## src/rtl/fetch_unit_if.sv

```systemverilog
// Fetch-stage bundle: next-PC decode inputs, instruction-memory handshake and IF/ID outputs.
interface fetch_unit_if #(
  parameter int unsigned ADDR_W  = 32,
  parameter int unsigned INSTR_W = 32
);
  logic [1:0]         next_instr_sel;
  logic               sel_valid;
  logic [ADDR_W-1:0]  jump_target;
  logic [ADDR_W-1:0]  branch_target;
  logic               stall;
  logic               imem_req;
  logic [ADDR_W-1:0]  imem_addr;
  logic [INSTR_W-1:0] imem_rdata;
  logic               imem_ack;
  logic               if_id_valid;
  logic [INSTR_W-1:0] if_id_instr;
  logic [ADDR_W-1:0]  if_id_pc;
  logic [ADDR_W-1:0]  if_id_pc4;

  modport master (
    input  next_instr_sel, sel_valid, jump_target, branch_target, stall,
    input  imem_rdata, imem_ack,
    output imem_req, imem_addr,
    output if_id_valid, if_id_instr, if_id_pc, if_id_pc4
  );

  modport slave (
    output next_instr_sel, sel_valid, jump_target, branch_target, stall,
    output imem_rdata, imem_ack,
    input  imem_req, imem_addr,
    input  if_id_valid, if_id_instr, if_id_pc, if_id_pc4
  );
endinterface

```

## src/rtl/fetch_unit.sv

```systemverilog
// Instruction fetch stage: owns the PC, drives the imem handshake and fills IF/ID,
// with a one-entry skid for stalls and a kill state that drains a redirected request.
module fetch_unit #(
  parameter int unsigned       ADDR_W   = 32,
  parameter int unsigned       INSTR_W  = 32,
  parameter logic [ADDR_W-1:0] RESET_PC = '0
) (
  input logic          clk,
  input logic          rst_n,
  fetch_unit_if.master fu
);

  localparam logic [ADDR_W-1:0] STEP = ADDR_W'(4);

  typedef enum logic [1:0] {
    ST_FETCH = 2'd0,
    ST_HOLD  = 2'd1,
    ST_KILL  = 2'd2
  } state_e;

  state_e             state_q;
  logic [ADDR_W-1:0]  req_addr_q;
  logic [ADDR_W-1:0]  kill_target_q;
  logic [INSTR_W-1:0] skid_instr_q;
  logic [ADDR_W-1:0]  skid_pc_q;
  logic               if_id_valid_q;
  logic [INSTR_W-1:0] if_id_instr_q;
  logic [ADDR_W-1:0]  if_id_pc_q;
  logic [ADDR_W-1:0]  if_id_pc4_q;

  logic               redirect_c;
  logic [ADDR_W-1:0]  target_c;
  logic [ADDR_W-1:0]  req_addr_inc_c;

  // Codes 01 and 11 redirect; both have bit 0 set, bit 1 picks the branch target.
  assign redirect_c     = fu.sel_valid & fu.next_instr_sel[0];
  assign target_c       = fu.next_instr_sel[1] ? fu.branch_target : fu.jump_target;
  assign req_addr_inc_c = req_addr_q + STEP;

  assign fu.imem_req    = rst_n & (state_q != ST_HOLD);
  assign fu.imem_addr   = req_addr_q;
  assign fu.if_id_valid = if_id_valid_q;
  assign fu.if_id_instr = if_id_instr_q;
  assign fu.if_id_pc    = if_id_pc_q;
  assign fu.if_id_pc4   = if_id_pc4_q;

  always_ff @(posedge clk) begin
    if (!rst_n) begin
      state_q       <= ST_FETCH;
      req_addr_q    <= RESET_PC;
      kill_target_q <= '0;
      skid_instr_q  <= '0;
      skid_pc_q     <= '0;
      if_id_valid_q <= 1'b0;
      if_id_instr_q <= '0;
      if_id_pc_q    <= '0;
      if_id_pc4_q   <= '0;
    end else begin
      unique case (state_q)
        ST_FETCH: begin
          if (redirect_c) begin
            if_id_valid_q <= 1'b0;
            if (fu.imem_ack) begin
              req_addr_q <= target_c;
            end else begin
              kill_target_q <= target_c;
              state_q       <= ST_KILL;
            end
          end else if (fu.imem_ack) begin
            req_addr_q <= req_addr_inc_c;
            if (fu.stall) begin
              skid_instr_q <= fu.imem_rdata;
              skid_pc_q    <= req_addr_q;
              state_q      <= ST_HOLD;
            end else begin
              if_id_valid_q <= 1'b1;
              if_id_instr_q <= fu.imem_rdata;
              if_id_pc_q    <= req_addr_q;
              if_id_pc4_q   <= req_addr_inc_c;
            end
          end else if (!fu.stall) begin
            if_id_valid_q <= 1'b0;
          end
        end

        ST_HOLD: begin
          if (redirect_c) begin
            if_id_valid_q <= 1'b0;
            req_addr_q    <= target_c;
            state_q       <= ST_FETCH;
          end else if (!fu.stall) begin
            if_id_valid_q <= 1'b1;
            if_id_instr_q <= skid_instr_q;
            if_id_pc_q    <= skid_pc_q;
            if_id_pc4_q   <= skid_pc_q + STEP;
            state_q       <= ST_FETCH;
          end
        end

        ST_KILL: begin
          // Old request stays on the bus until acked; its data is dropped.
          if (fu.imem_ack) begin
            req_addr_q <= redirect_c ? target_c : kill_target_q;
            state_q    <= ST_FETCH;
          end else if (redirect_c) begin
            kill_target_q <= target_c;
          end
        end

        default: begin
          state_q       <= ST_FETCH;
          if_id_valid_q <= 1'b0;
        end
      endcase
    end
  end

endmodule

```

## src/flat_wrapper.sv

```systemverilog
// flat-port wrapper written by rule: the top's interface ports become plain ports
module fetch_unit_flat 
#(
  parameter int unsigned       ADDR_W   = 32,
  parameter int unsigned       INSTR_W  = 32,
  parameter logic [ADDR_W-1:0] RESET_PC = '0
)
  (clk, rst_n, fu_next_instr_sel, fu_sel_valid, fu_jump_target, fu_branch_target, fu_stall, fu_imem_rdata, fu_imem_ack, fu_imem_req, fu_imem_addr, fu_if_id_valid, fu_if_id_instr, fu_if_id_pc, fu_if_id_pc4);
  fetch_unit_if #(.ADDR_W(ADDR_W), .INSTR_W(INSTR_W)) fu_i ();
  input logic clk;
  input logic rst_n;
  input wire logic [$bits(fu_i.next_instr_sel)-1:0] fu_next_instr_sel;
  input wire logic [$bits(fu_i.sel_valid)-1:0] fu_sel_valid;
  input wire logic [$bits(fu_i.jump_target)-1:0] fu_jump_target;
  input wire logic [$bits(fu_i.branch_target)-1:0] fu_branch_target;
  input wire logic [$bits(fu_i.stall)-1:0] fu_stall;
  input wire logic [$bits(fu_i.imem_rdata)-1:0] fu_imem_rdata;
  input wire logic [$bits(fu_i.imem_ack)-1:0] fu_imem_ack;
  output wire logic [$bits(fu_i.imem_req)-1:0] fu_imem_req;
  output wire logic [$bits(fu_i.imem_addr)-1:0] fu_imem_addr;
  output wire logic [$bits(fu_i.if_id_valid)-1:0] fu_if_id_valid;
  output wire logic [$bits(fu_i.if_id_instr)-1:0] fu_if_id_instr;
  output wire logic [$bits(fu_i.if_id_pc)-1:0] fu_if_id_pc;
  output wire logic [$bits(fu_i.if_id_pc4)-1:0] fu_if_id_pc4;
  assign fu_i.next_instr_sel = fu_next_instr_sel;
  assign fu_i.sel_valid = fu_sel_valid;
  assign fu_i.jump_target = fu_jump_target;
  assign fu_i.branch_target = fu_branch_target;
  assign fu_i.stall = fu_stall;
  assign fu_i.imem_rdata = fu_imem_rdata;
  assign fu_i.imem_ack = fu_imem_ack;
  assign fu_imem_req = fu_i.imem_req;
  assign fu_imem_addr = fu_i.imem_addr;
  assign fu_if_id_valid = fu_i.if_id_valid;
  assign fu_if_id_instr = fu_i.if_id_instr;
  assign fu_if_id_pc = fu_i.if_id_pc;
  assign fu_if_id_pc4 = fu_i.if_id_pc4;
  fetch_unit #(.ADDR_W(ADDR_W), .INSTR_W(INSTR_W), .RESET_PC(RESET_PC)) u_core (.clk(clk), .rst_n(rst_n), .fu(fu_i));
endmodule
```

## config.mk

```make
export PLATFORM = ihp-sg13g2
export DESIGN_NAME = fetch_unit_flat
export DESIGN_NICKNAME = d
export VERILOG_FILES = /design/src/rtl/fetch_unit_if.sv /design/src/rtl/fetch_unit.sv /design/src/flat_wrapper.sv
export SDC_FILE = /design/constraint.sdc
export NUM_CORES = 1
export LEC_CHECK = 0
export ABC_AREA = 1
export BUFFER_PORTS_ARGS = -buffer_cell sg13g2_buf_4
export CORE_AREA = 20 20 233 236
export CTS_CLUSTER_DIAMETER = 30
export DETAILED_ROUTE_END_ITERATION = 7
export DIE_AREA = 0 0 253 256
export MAX_ROUTING_LAYER = Metal4
export PLACE_DENSITY = 0.71
export SYNTH_ARGS = -nofsm -noshare
export SYNTH_HDL_FRONTEND = slang
export SYNTH_SLANG_ARGS = --single-unit
export TNS_END_PERCENT = 100
```

## constraint.sdc

```tcl
create_clock -name clk -period 3.35 [get_ports clk]
set_input_delay 0.67 -clock clk [delete_from_list [all_inputs] [get_ports clk]]
set_output_delay 0.67 -clock clk [all_outputs]
set_load 0.1 [all_outputs]
```

==> out/results.tsv, run 1 <==
metric	value	unit
CTS H-tree depth	4	
CTS root buf	buf_8	
Area contributors post-synth	dfrbpq_1 (49%), a21oi_1 (11%), o21ai_1 (9.3%)	
Hold Startpoint	u_core.skid_instr_q[11]$_SDFFE_PN0P_	
Tapcell Cnt	0	
Worst-path clk slew	0.02	ns
Final WS setup	0.263	ns
area fraction of the dominant cell type after synthesis	0.491	
die height	256	um
synthesized area	22500	um2
status	finished with violations	
Min-Delay Endpoint	u_core.skid_instr_q[11]$_SDFFE_PN0P_	
worst setup path class	reg2reg	
WL Metal2	27.4	mm
first-pass GRT wire length	86.3	mm
WL final	55.9	mm
violated checks	fanout limit	
Via Count	12600	
I/O Buffers	232	
# clock sinks	225	
number of global-route vias before repair	12700	
share of cells above drive strength 1	0.177	
Metal3 WL	26.5	mm
Synth area leader	dfrbpq_1	
leakage power	1050	nW
DR WL/cell	25.6	um
pins over their fanout limit	1	
post-cts resize count	0	
compound-cell area share of the yosys netlist	0.256	
DR pass1 iterations	4	
Max IR drop VDD	8580	uV
Vias/cell	5.75	
xor/xnor share of the synthesized area	0.0116	
Non-Filler Instances	2183	
Worst slew margin	0.832	
GP Congestion	0.703	
Power Density	338	nW/um2
total track usage	0.158	
Simple-Gate Fraction of Synth Area	0.137	
largest net degree at the start of global routing	17	
WHS Path Cells	2	
Max FO, Critical Path	7	
Skew-Pair Late Insertion Delay	0.40	ns
DRT antenna net count	0	
worst path required time	3.61	ns
Syn Inst Count	1528	
ANT cells	0	
HP Class	reg2reg	
antenna violations before repair	0	
DPL Wire Length	43.8	mm
worst slack, placed	0.229	ns
CTS Buf Count	83	
origin of the critical flop-to-flop path	u_core.fu.imem_addr[3]$_SDFFE_PN0P_	
mux contribution to synthesized area	0.0242	
CTS tree	done	
final hold slack	0.288	ns
final hold violation count	0	
most frequent cells in the layout	a21oi_1 (280), buf_4 (233), o21ai_1 (229)	
Die X	253	um
placed cell count	2034	
#FFs+latches synth	225	
setup TNS	0	ns
Max Root-Sink Buffers	3	
Final Cell Area	32800	um2
f_max	0.324	GHz
grt ovf	0	
sequential share of the synthesized area	0.491	
placed cell area	27800	um2
CP Launch Type	flip-flop	
Post-CTS Hold Buffers	0	
DRC	0	
num rows	56	
synthesis-to-layout area growth	46.0	%
unrepaired setup endpoints after global routing	false	
Post-CTS Setup Bufs	0	
crit share post-route	0.921	
cell count of the worst reg-to-reg path	18	
# IOs	233	
WL Metal4	1.99	mm
Critical Path AT	3.35	ns
# setup viols final	0	
final net count	2227	
First DRT Iteration DRCs	779	
FF-to-FF End	u_core.fu.imem_addr[28]$_SDFFE_PN0P_	
synth unique cells	26	
Pwr Total	11.1	mW
CORE AREA	45000	um2
total of max-cap violations	0	
Crit. End Element	flip-flop	
Die ar.	64800	um2
Syn Area/Cell	14.7	um2
worst slew pin tran	0.420	ns
Starting Density	0.499	
reg2reg setup slack	0.26	ns
most common cell after layout, fill and taps aside	a21oi_1	
largest family of logic cells by synthesized area	compound AO/OA/AOI/OAI gates	
post-layout util	0.728	
Setup Skew	0.0187	ns
post-route minimum period	3.09	ns
total of warnings raised by yosys	1	
Final Max Slew Viols	0	
## report_power, final
part | switching (mW) | internal [mW]
combinational | 0.839 | 0.343
clock | 1.42 | 4.51
sequential | 0.0877 | 3.88
## Yosys cell counts
cell,count
a21oi_1,280
a21oi_2,4
a221oi_1,72
a22oi_1,2
and2_1,5
buf_1,125
buf_2,2
buf_4,2
dfrbpq_1,225
inv_1,155
inv_2,1
mux2_1,30
nand2_1,124
nand2_2,5
nand2b_1,7
nand3_1,19
nand4_1,8
nor2_1,156
nor2_2,2
nor2b_1,2
nor3_1,41
nor3_2,11
nor4_1,2
o21ai_1,229
tiehi,1
xnor2_1,18
## per-layer routing
metal,global-route usage,part of all wire
Metal5,-,0
Metal4,0.00136,0.036
Metal3,0.191,0.47
Metal2,0.271,0.49
## layout make-up
| class | instances | area, um2 |
|---|---|---|
| inverters | 156 | 851 |
| clock inverters | 33 | 232 |
| flip-flops and latches | 225 | 11000 |
| repair buffers | 416 | 4720 |
| multi-input cells | 1017 | 9620 |
| clock buffers | 111 | 4710 |
| fillers | 1996 | 12200 |
| tie cells | 225 | 1630 |
## kinds of logic after synthesis
kind of cell	count (synthesis)
AOI/OAI and AO/OA	587
DFF	225
buffers and inverters	285
xor gates and xnor gates	18
other	1
and+or+nand+nor	382
muxes	30
## worst max-delay path by stage
stage | from | end | slack, ns | cells past startpoint
global placement | u_core.fu.imem_addr[3]$_SDFFE_PN0P_ | u_core.fu.imem_addr[30]$_SDFFE_PN0P_ | 0.38 | 16
global route | u_core.fu.imem_addr[4]$_SDFFE_PN0P_ | u_core.fu.imem_addr[29]$_SDFFE_PN0P_ | 0.01 | 18
finish | u_core.fu.imem_addr[3]$_SDFFE_PN0P_ | u_core.fu.imem_addr[28]$_SDFFE_PN0P_ | 0.26 | 18
detailed placement | u_core.fu.imem_addr[3]$_SDFFE_PN0P_ | u_core.fu.imem_addr[30]$_SDFFE_PN0P_ | 0.23 | 16
CTS | u_core.fu.imem_addr[3]$_SDFFE_PN0P_ | u_core.fu.imem_addr[29]$_SDFFE_PN0P_ | 0.18 | 16
floorplan | u_core.fu.imem_addr[4]$_SDFFE_PN0P_ | u_core.fu.imem_addr[30]$_SDFFE_PN0P_ | 0.54 | 18
## state kept, by name, summed over array words and instances (netlist names)
signal / flops
u_core.skid_instr_q: 32
u_core.fu.if_id_valid: 1
u_core.kill_target_q: 32
u_core.fu.imem_addr: 32
u_core.state_q: 2
u_core.fu.if_id_pc: 30
u_core.fu.if_id_instr: 32
u_core.skid_pc_q: 32
u_core.fu.if_id_pc4: 32
## critical path: stages (launching register included)
cell and delay [ns]:
dfrbpq_1 0.24, nand2_2 0.14, nor3_2 0.17, nand4_1 0.15
buf_4 0.12, nor3_2 0.13, nand4_1 0.26, nor3_2 0.18
nand4_1 0.31, nor3_2 0.17, nand4_1 0.29, nor3_2 0.15
buf_2 0.14, nand3_1 0.11, nand2_1 0.08, nand3_1 0.10
nand2_1 0.07, nand2_1 0.06, a21oi_1 0.08
No activity file was read; power rests on OpenSTA's default activity.
==> run 2, diff against run 1 <==
--- a/config.mk
+++ b/config.mk
@@ -8,7 +8,9 @@
 export ABC_AREA = 1
 export BUFFER_PORTS_ARGS = -buffer_cell sg13g2_buf_4
 export CORE_AREA = 20 20 233 236
+export CTS_BUF_LIST = sg13g2_buf_16
 export CTS_CLUSTER_DIAMETER = 30
+export CTS_CLUSTER_SIZE = 8
 export DETAILED_ROUTE_END_ITERATION = 7
 export DIE_AREA = 0 0 253 256
 export MAX_ROUTING_LAYER = Metal4
==> out/results.tsv, run 2 (synthesized netlist as in run 1, its figures left out) <==
metric	value	unit	change
Worst slew margin	0.849		+0.0164
DRT antenna net count	0		unchanged
WL final	55.4	mm	-0.86%
Die X	253	um	unchanged
Max FO, Critical Path	7		unchanged
CTS H-tree depth	4		unchanged
slowest stage delay, CP	0.32	ns	about the same
violated checks	fanout limit		
Vias/cell	5.73		-0.44%
setup TNS	0	ns	unchanged
DR WL/cell	25.4	um	-0.86%
Final Max Slew Viols	0		unchanged
DRC	0		unchanged
CORE AREA	45000	um2	unchanged
final hold violation count	0		unchanged
number of global-route vias before repair	12700		-0.30%
pins over their fanout limit	1		unchanged
First DRT Iteration DRCs	689		-12%
share of cells above drive strength 1	0.177		unchanged
grt ovf	0		unchanged
final net count	2227		unchanged
multi-input logic area	9620	um2	unchanged
WHS Path Cells	2		unchanged
largest net degree at the start of global routing	17		unchanged
Clock power frac	0.526		-0.009
synthesis-to-layout area growth	45.3	%	
Sw Share	0.217		+0.00580
Top cell by count, worst path	nor3_2		
post-cts resize count	0		unchanged
worst slew pin tran	0.379	ns	-0.0410 ns
Critical path origin	u_core.fu.imem_addr[3]$_SDFFE_PN0P_		
antenna violations before repair	0		unchanged
f_max	0.321	GHz	-0.87%
Power Density	333	nW/um2	-1.6%
most frequent cells in the layout	a21oi_1 (280), buf_4 (233), o21ai_1 (229)		
reg2reg setup slack	0.24	ns	-0.03 ns
# clock sinks	225		unchanged
CP Launch Type	flip-flop		
Setup Skew	0.00767	ns	-0.0110 ns
first-pass GRT wire length	85.6	mm	-0.87%
P_sw	2.36	mW	+0.65%
HP Class	reg2reg		
FF/Latch Area	11000	um2	unchanged
GP Congestion	0.703		unchanged
crit share post-route	0.929		+0.00807
Die ar.	64800	um2	unchanged
origin of the critical flop-to-flop path	u_core.fu.imem_addr[3]$_SDFFE_PN0P_		
Max IR drop VDD	10100	uV	+17%
Via Count	12500		-0.44%
Skew-Pair Late Insertion Delay	0.31	ns	-0.09 ns
CTS Buf Count	83		unchanged
CP Buf/Inv Count	2		unchanged
final hold slack	0.288	ns	-0.0000200 ns
I/O Buffers	232		unchanged
slowest CP cell	nand4_1		
num rows	56		unchanged
Worst-path clk slew	0.02	ns	about the same
DPL Wire Length	43.8	mm	unchanged
DR pass1 iterations	6		+2
Reg power frac	0.366		+0.008
total of max-cap violations	0		unchanged
cells along the critical path	nand2_2, nor3_2, nand4_1, buf_4, nor3_2, nand4_1, nor3_2, nand4_1, nor3_2, nand4_1, nor3_2, buf_2, nand3_1, nand2_1, nand3_1, nand2_1, nand2_1, a21oi_1		
# IOs	233		unchanged
CTS root buf	buf_16		
CTS tree	done		
Starting Density	0.499		unchanged
fill count	2009		+0.65%
Crit. End Element	flip-flop		
die height	256	um	unchanged
status	finished with violations		
Max Root-Sink Buffers	3		unchanged
Int Pwr	8.50	mW	-2.8%
ANT cells	0		unchanged
post-route minimum period	3.11	ns	+0.0270 ns
FF-to-FF End	u_core.fu.imem_addr[28]$_SDFFE_PN0P_		
most common cell after layout, fill and taps aside	a21oi_1		
Tapcell Cnt	0		unchanged
worst path required time	3.52	ns	-0.09 ns
post-layout util	0.725		-0.00347
cell count of the worst reg-to-reg path	18		unchanged
Min-Delay Endpoint	u_core.skid_instr_q[8]$_SDFFE_PN0P_		
unrepaired setup endpoints after global routing	false		
leakage power	1050	nW	+0.38%
Hold Startpoint	u_core.skid_instr_q[8]$_SDFFE_PN0P_		
Critical Path AT	3.29	ns	-0.06 ns
critical path's top delay family	simple AND/OR/NAND/NOR gates		
# setup viols final	0		unchanged
total track usage	0.156		-0.00189
Logic pwr share	0.109		+0.002
worst setup path class	reg2reg		
-- run 2: cell types whose count changed in the layout (fill, tap and decap cells not counted) --
cell | previous run | this run
inv_4 | 6 | 20
buf_8 | 15 | 0
buf_16 | 96 | 97
-- run 2: worst register-to-register path, stage delays in order, from the launching register on --
cell and delay, ns:
dfrbpq_1 0.24, nand2_2 0.14, nor3_2 0.17, nand4_1 0.14
buf_4 0.12, nor3_2 0.13, nand4_1 0.27, nor3_2 0.18
nand4_1 0.32, nor3_2 0.17, nand4_1 0.30, nor3_2 0.15
buf_2 0.15, nand3_1 0.13, nand2_1 0.08, nand3_1 0.10
nand2_1 0.05, nand2_1 0.07, a21oi_1 0.08
-- run 2: final cells by class --
class,count,share of cell area
clock inverter,47,0.0118
multi-input combinational,1017,0.295
tie,225,0.0501
clock buffer,97,0.135
inverter,156,0.0261
timing repair buffer,416,0.145
sequential,225,0.338
-- run 2: power by group through the flow --
stage / logic [mW] / registers [mW] / clock network, mW
final: 1.18 / 3.97 / 5.71
after global routing: 1.27 / 3.98 / 5.88
after CTS: 1.18 / 3.97 / 5.73
after detailed placement: 1.17 / 3.99 / 0
after global placement: 1.15 / 3.98 / 0
after floorplan: 0.414 / 4.34 / 0
-- run 2: repair_timing --
| action | in CTS | in global routing |
|---|---|---|
| hold endpoints to repair | 0 | 0 |
| setup buffers | 0 | 5 |
| endpoints found under the setup margin | 0 | 12 |
| hold buffers | 0 | 0 |
-- run 2: how the worst max path moves through the flow --
stage / cells after the start / slack [ns] / endpoint
6_report: 18 / 0.24 / u_core.fu.imem_addr[28]$_SDFFE_PN0P_
5_1_grt: 18 / 0.02 / u_core.fu.imem_addr[29]$_SDFFE_PN0P_
4_1_cts: 16 / 0.19 / u_core.fu.imem_addr[29]$_SDFFE_PN0P_
3_5_place_dp: 16 / 0.23 / u_core.fu.imem_addr[30]$_SDFFE_PN0P_
3_3_place_gp: 16 / 0.38 / u_core.fu.imem_addr[30]$_SDFFE_PN0P_
2_1_floorplan: 18 / 0.54 / u_core.fu.imem_addr[30]$_SDFFE_PN0P_
-- run 2: layer usage --
metal / vias up / routed length [um] / global-route usage / share of wire
Metal2: 5697 / 27200 / 0.265 / 0.49
Metal4: 0 / 1840 / 0.000271 / 0.033
Metal1: 6484 / - / - / -
Metal5: - / 0 / - / 0
Metal3: 319 / 26400 / 0.191 / 0.48
-- run 2: per-stage QoR --
stage / power [mW] / setup slack, ns / cells / cell area [um2]
2_1_floorplan: 4.75 / 0.539 / 1752 / 24100
3_3_place_gp: 5.14 / 0.378 / 2034 / 27800
3_5_place_dp: 5.16 / 0.229 / 2034 / 27800
4_1_cts: 10.9 / 0.187 / 2178 / 32600
5_1_grt: 11.1 / 0.0193 / 2183 / 32600
6_report: 10.9 / 0.236 / 2183 / 32600
==> run 3, diff against run 2 <==
==> constraint.sdc (replaced) <==
create_clock -name clk -period 3.35 [get_ports clk]
set_input_delay 0.5025 -clock clk [delete_from_list [all_inputs] [get_ports clk]]
set_output_delay 0.5025 -clock clk [all_outputs]
set_load 0.1 [all_outputs]
==> out/results.tsv, run 3 (synthesized netlist as in run 1, its figures left out) <==
metric	value	unit	change
status	finished with violations		
violated checks	fanout limit		
Setup Skew	0.0274	ns	+0.0198 ns
antenna violations before repair	0		unchanged
critical path's top delay family	simple AND/OR/NAND/NOR gates		
CP Buf/Inv Count	4		+2
Crit. End Element	flip-flop		
CP Launch Type	flip-flop		
post-cts resize count	0		unchanged
f_max	0.322	GHz	+0.30%
largest net degree at the start of global routing	17		unchanged
# setup viols final	0		unchanged
crit share post-route	0.927		-0.00278
DR pass1 iterations	4		-2
Sw Share	0.218		+0.000325
setup TNS	0	ns	unchanged
Worst slew margin	0.823		-0.0256
reg2reg setup slack	0.25	ns	about the same
Starting Density	0.499		unchanged
I/O Buffers	232		unchanged
worst path required time	3.52	ns	about the same
# IOs	233		unchanged
DRC	0		unchanged
Worst-path clk slew	0.02	ns	about the same
Pwr Total	10.8	mW	about the same
Die ar.	64800	um2	unchanged
Final Max Slew Viols	0		unchanged
first-pass GRT wire length	85.6	mm	about the same
WHS Path Cells	2		unchanged
number of global-route vias before repair	12700		+0.024%
slowest CP cell	nand4_1		
DPL Wire Length	43.4	mm	-0.86%
HP Class	reg2reg		
Final Cell Area	32600	um2	-0.19%
GP Congestion	0.700		-0.36%
Max FO, Critical Path	7		unchanged
Logic pwr share	0.109		about the same
cells along the critical path	nand2_2, nor3_2, nand4_1, buf_4, nor3_2, nand4_1, nor3_2, nand4_1, buf_2, nor3_2, nand4_1, nor3_2, buf_2, buf_1, a21oi_1, nor2b_1, nand2_1, nand2_1, nand2_1, a21oi_1		
share of cells above drive strength 1	0.176		-0.000970
Tapcell Cnt	0		unchanged
Power Density	333	nW/um2	about the same
Reg power frac	0.366		about the same
Max Root-Sink Buffers	3		unchanged
slowest stage delay, CP	0.31	ns	about the same
Max IR drop VDD	7090	uV	-30%
CTS H-tree depth	4		unchanged
WL final	55.7	mm	+0.45%
Skew-Pair Late Insertion Delay	0.32	ns	about the same
placed cell area	27700	um2	-0.19%
CORE AREA	45000	um2	unchanged
# clock sinks	225		unchanged
Top cell by count, worst path	nor3_2		
post-route minimum period	3.10	ns	-0.00933 ns
Int Pwr	8.48	mW	-0.14%
final hold violation count	0		unchanged
total of max-cap violations	0		unchanged
P_sw	2.36	mW	about the same
Hold Startpoint	u_core.skid_instr_q[5]$_SDFFE_PN0P_		
First DRT Iteration DRCs	739		+7.3%
ANT cells	0		unchanged
Die X	253	um	unchanged
worst setup path class	reg2reg		
synthesis-to-layout area growth	45.0	%	
num rows	56		unchanged
die height	256	um	unchanged
final net count	2226		-0.045%
Min-Delay Endpoint	u_core.skid_instr_q[5]$_SDFFE_PN0P_		
origin of the critical flop-to-flop path	u_core.fu.imem_addr[3]$_SDFFE_PN0P_		
Vias/cell	5.70		-0.37%
Critical Path AT	3.28	ns	about the same
Clock power frac	0.525		about the same
fill count	2044		+1.7%
Final WS setup	0.246	ns	+0.00933 ns
Via Count	12400		-0.60%
CTS Buf Count	87		+4.8%
most common cell after layout, fill and taps aside	a21oi_1		
CTS tree	done		
worst slack, placed	0.150	ns	-0.0795 ns
leakage power	1050	nW	about the same
total track usage	0.156		+0.000370
grt ovf	0		unchanged
pins over their fanout limit	1		unchanged
Critical path origin	u_core.fu.imem_addr[3]$_SDFFE_PN0P_		
DRT antenna net count	0		unchanged
CTS root buf	buf_16		
FF-to-FF End	u_core.fu.imem_addr[27]$_SDFFE_PN0P_		
most frequent cells in the layout	a21oi_1 (280), buf_4 (233), o21ai_1 (229)		
cell count of the worst reg-to-reg path	20		+2
worst slew pin tran	0.443	ns	+0.0641 ns
DR WL/cell	25.6	um	+0.68%
-- run 3: power by group through the flow --
stage          Clock [mW]  Combinational (mW)  Sequential (mW)
2_1_floorplan           0               0.414             4.34
3_3_place_gp            0                1.15             3.98
3_5_place_dp            0                1.16             3.99
4_1_cts              5.70                1.17             3.97
5_1_grt              5.86                1.27             3.98
6_report             5.70                1.18             3.97
-- run 3: layout make-up --
cell class,instances,area [um2],area share
Sequential cell,225,11000,0.339
Multi-Input combinational cell,1017,9620,0.295
Timing Repair Buffer,411,4680,0.144
Clock buffer,97,4400,0.135
Tie cell,225,1630,0.0502
Inverter,156,851,0.0261
Clock inverter,47,357,0.0110
-- run 3: metrics by stage --
| step | hold slack [ns] | std cells | util |
|---|---|---|---|
| after CTS | 0.291 | 2173 | 0.722 |
| after floorplan | 0.269 | 1752 | - |
| after global placement | 0.279 | 2027 | 0.616 |
| after global routing | 0.293 | 2178 | 0.723 |
| final | 0.288 | 2178 | 0.723 |
| after detailed placement | 0.283 | 2027 | 0.616 |
-- run 3: worst min-delay path: cells and delay by family, from the launching register on --
| kind | cells | cell delay [ns] |
|---|---|---|
| buffers and inverters | 1 | 0.04 |
| flip-flops | 1 | 0.16 |
| AO/OA/AOI/OAI | 1 | 0.05 |
-- run 3: worst max-delay path by stage --
stage / to / depth (start not counted) / slack (ns)
after floorplan: u_core.fu.imem_addr[30]$_SDFFE_PN0P_ / 18 / 0.54
after global placement: u_core.fu.imem_addr[30]$_SDFFE_PN0P_ / 16 / 0.35
after detailed placement: u_core.fu.imem_addr[30]$_SDFFE_PN0P_ / 16 / 0.15
after CTS: u_core.fu.imem_addr[31]$_SDFFE_PN0P_ / 17 / 0.11
after global routing: u_core.fu.imem_addr[27]$_SDFFE_PN0P_ / 20 / -0.006
final: u_core.fu.imem_addr[27]$_SDFFE_PN0P_ / 20 / 0.25
-- run 3: per-layer routing --
metal | wire length [um] | share of wire | global-route usage
Metal4 | 1880 | 0.034 | 0.00244
Metal2 | 27400 | 0.49 | 0.265
Metal5 | 0 | 0 | -
Metal3 | 26400 | 0.47 | 0.191
-- run 3: timing repair --
action                     CTS  global route
hold buffers                 0             0
pin swaps                    1             2
setup buffers                2             5
setup endpoints to repair    4            13
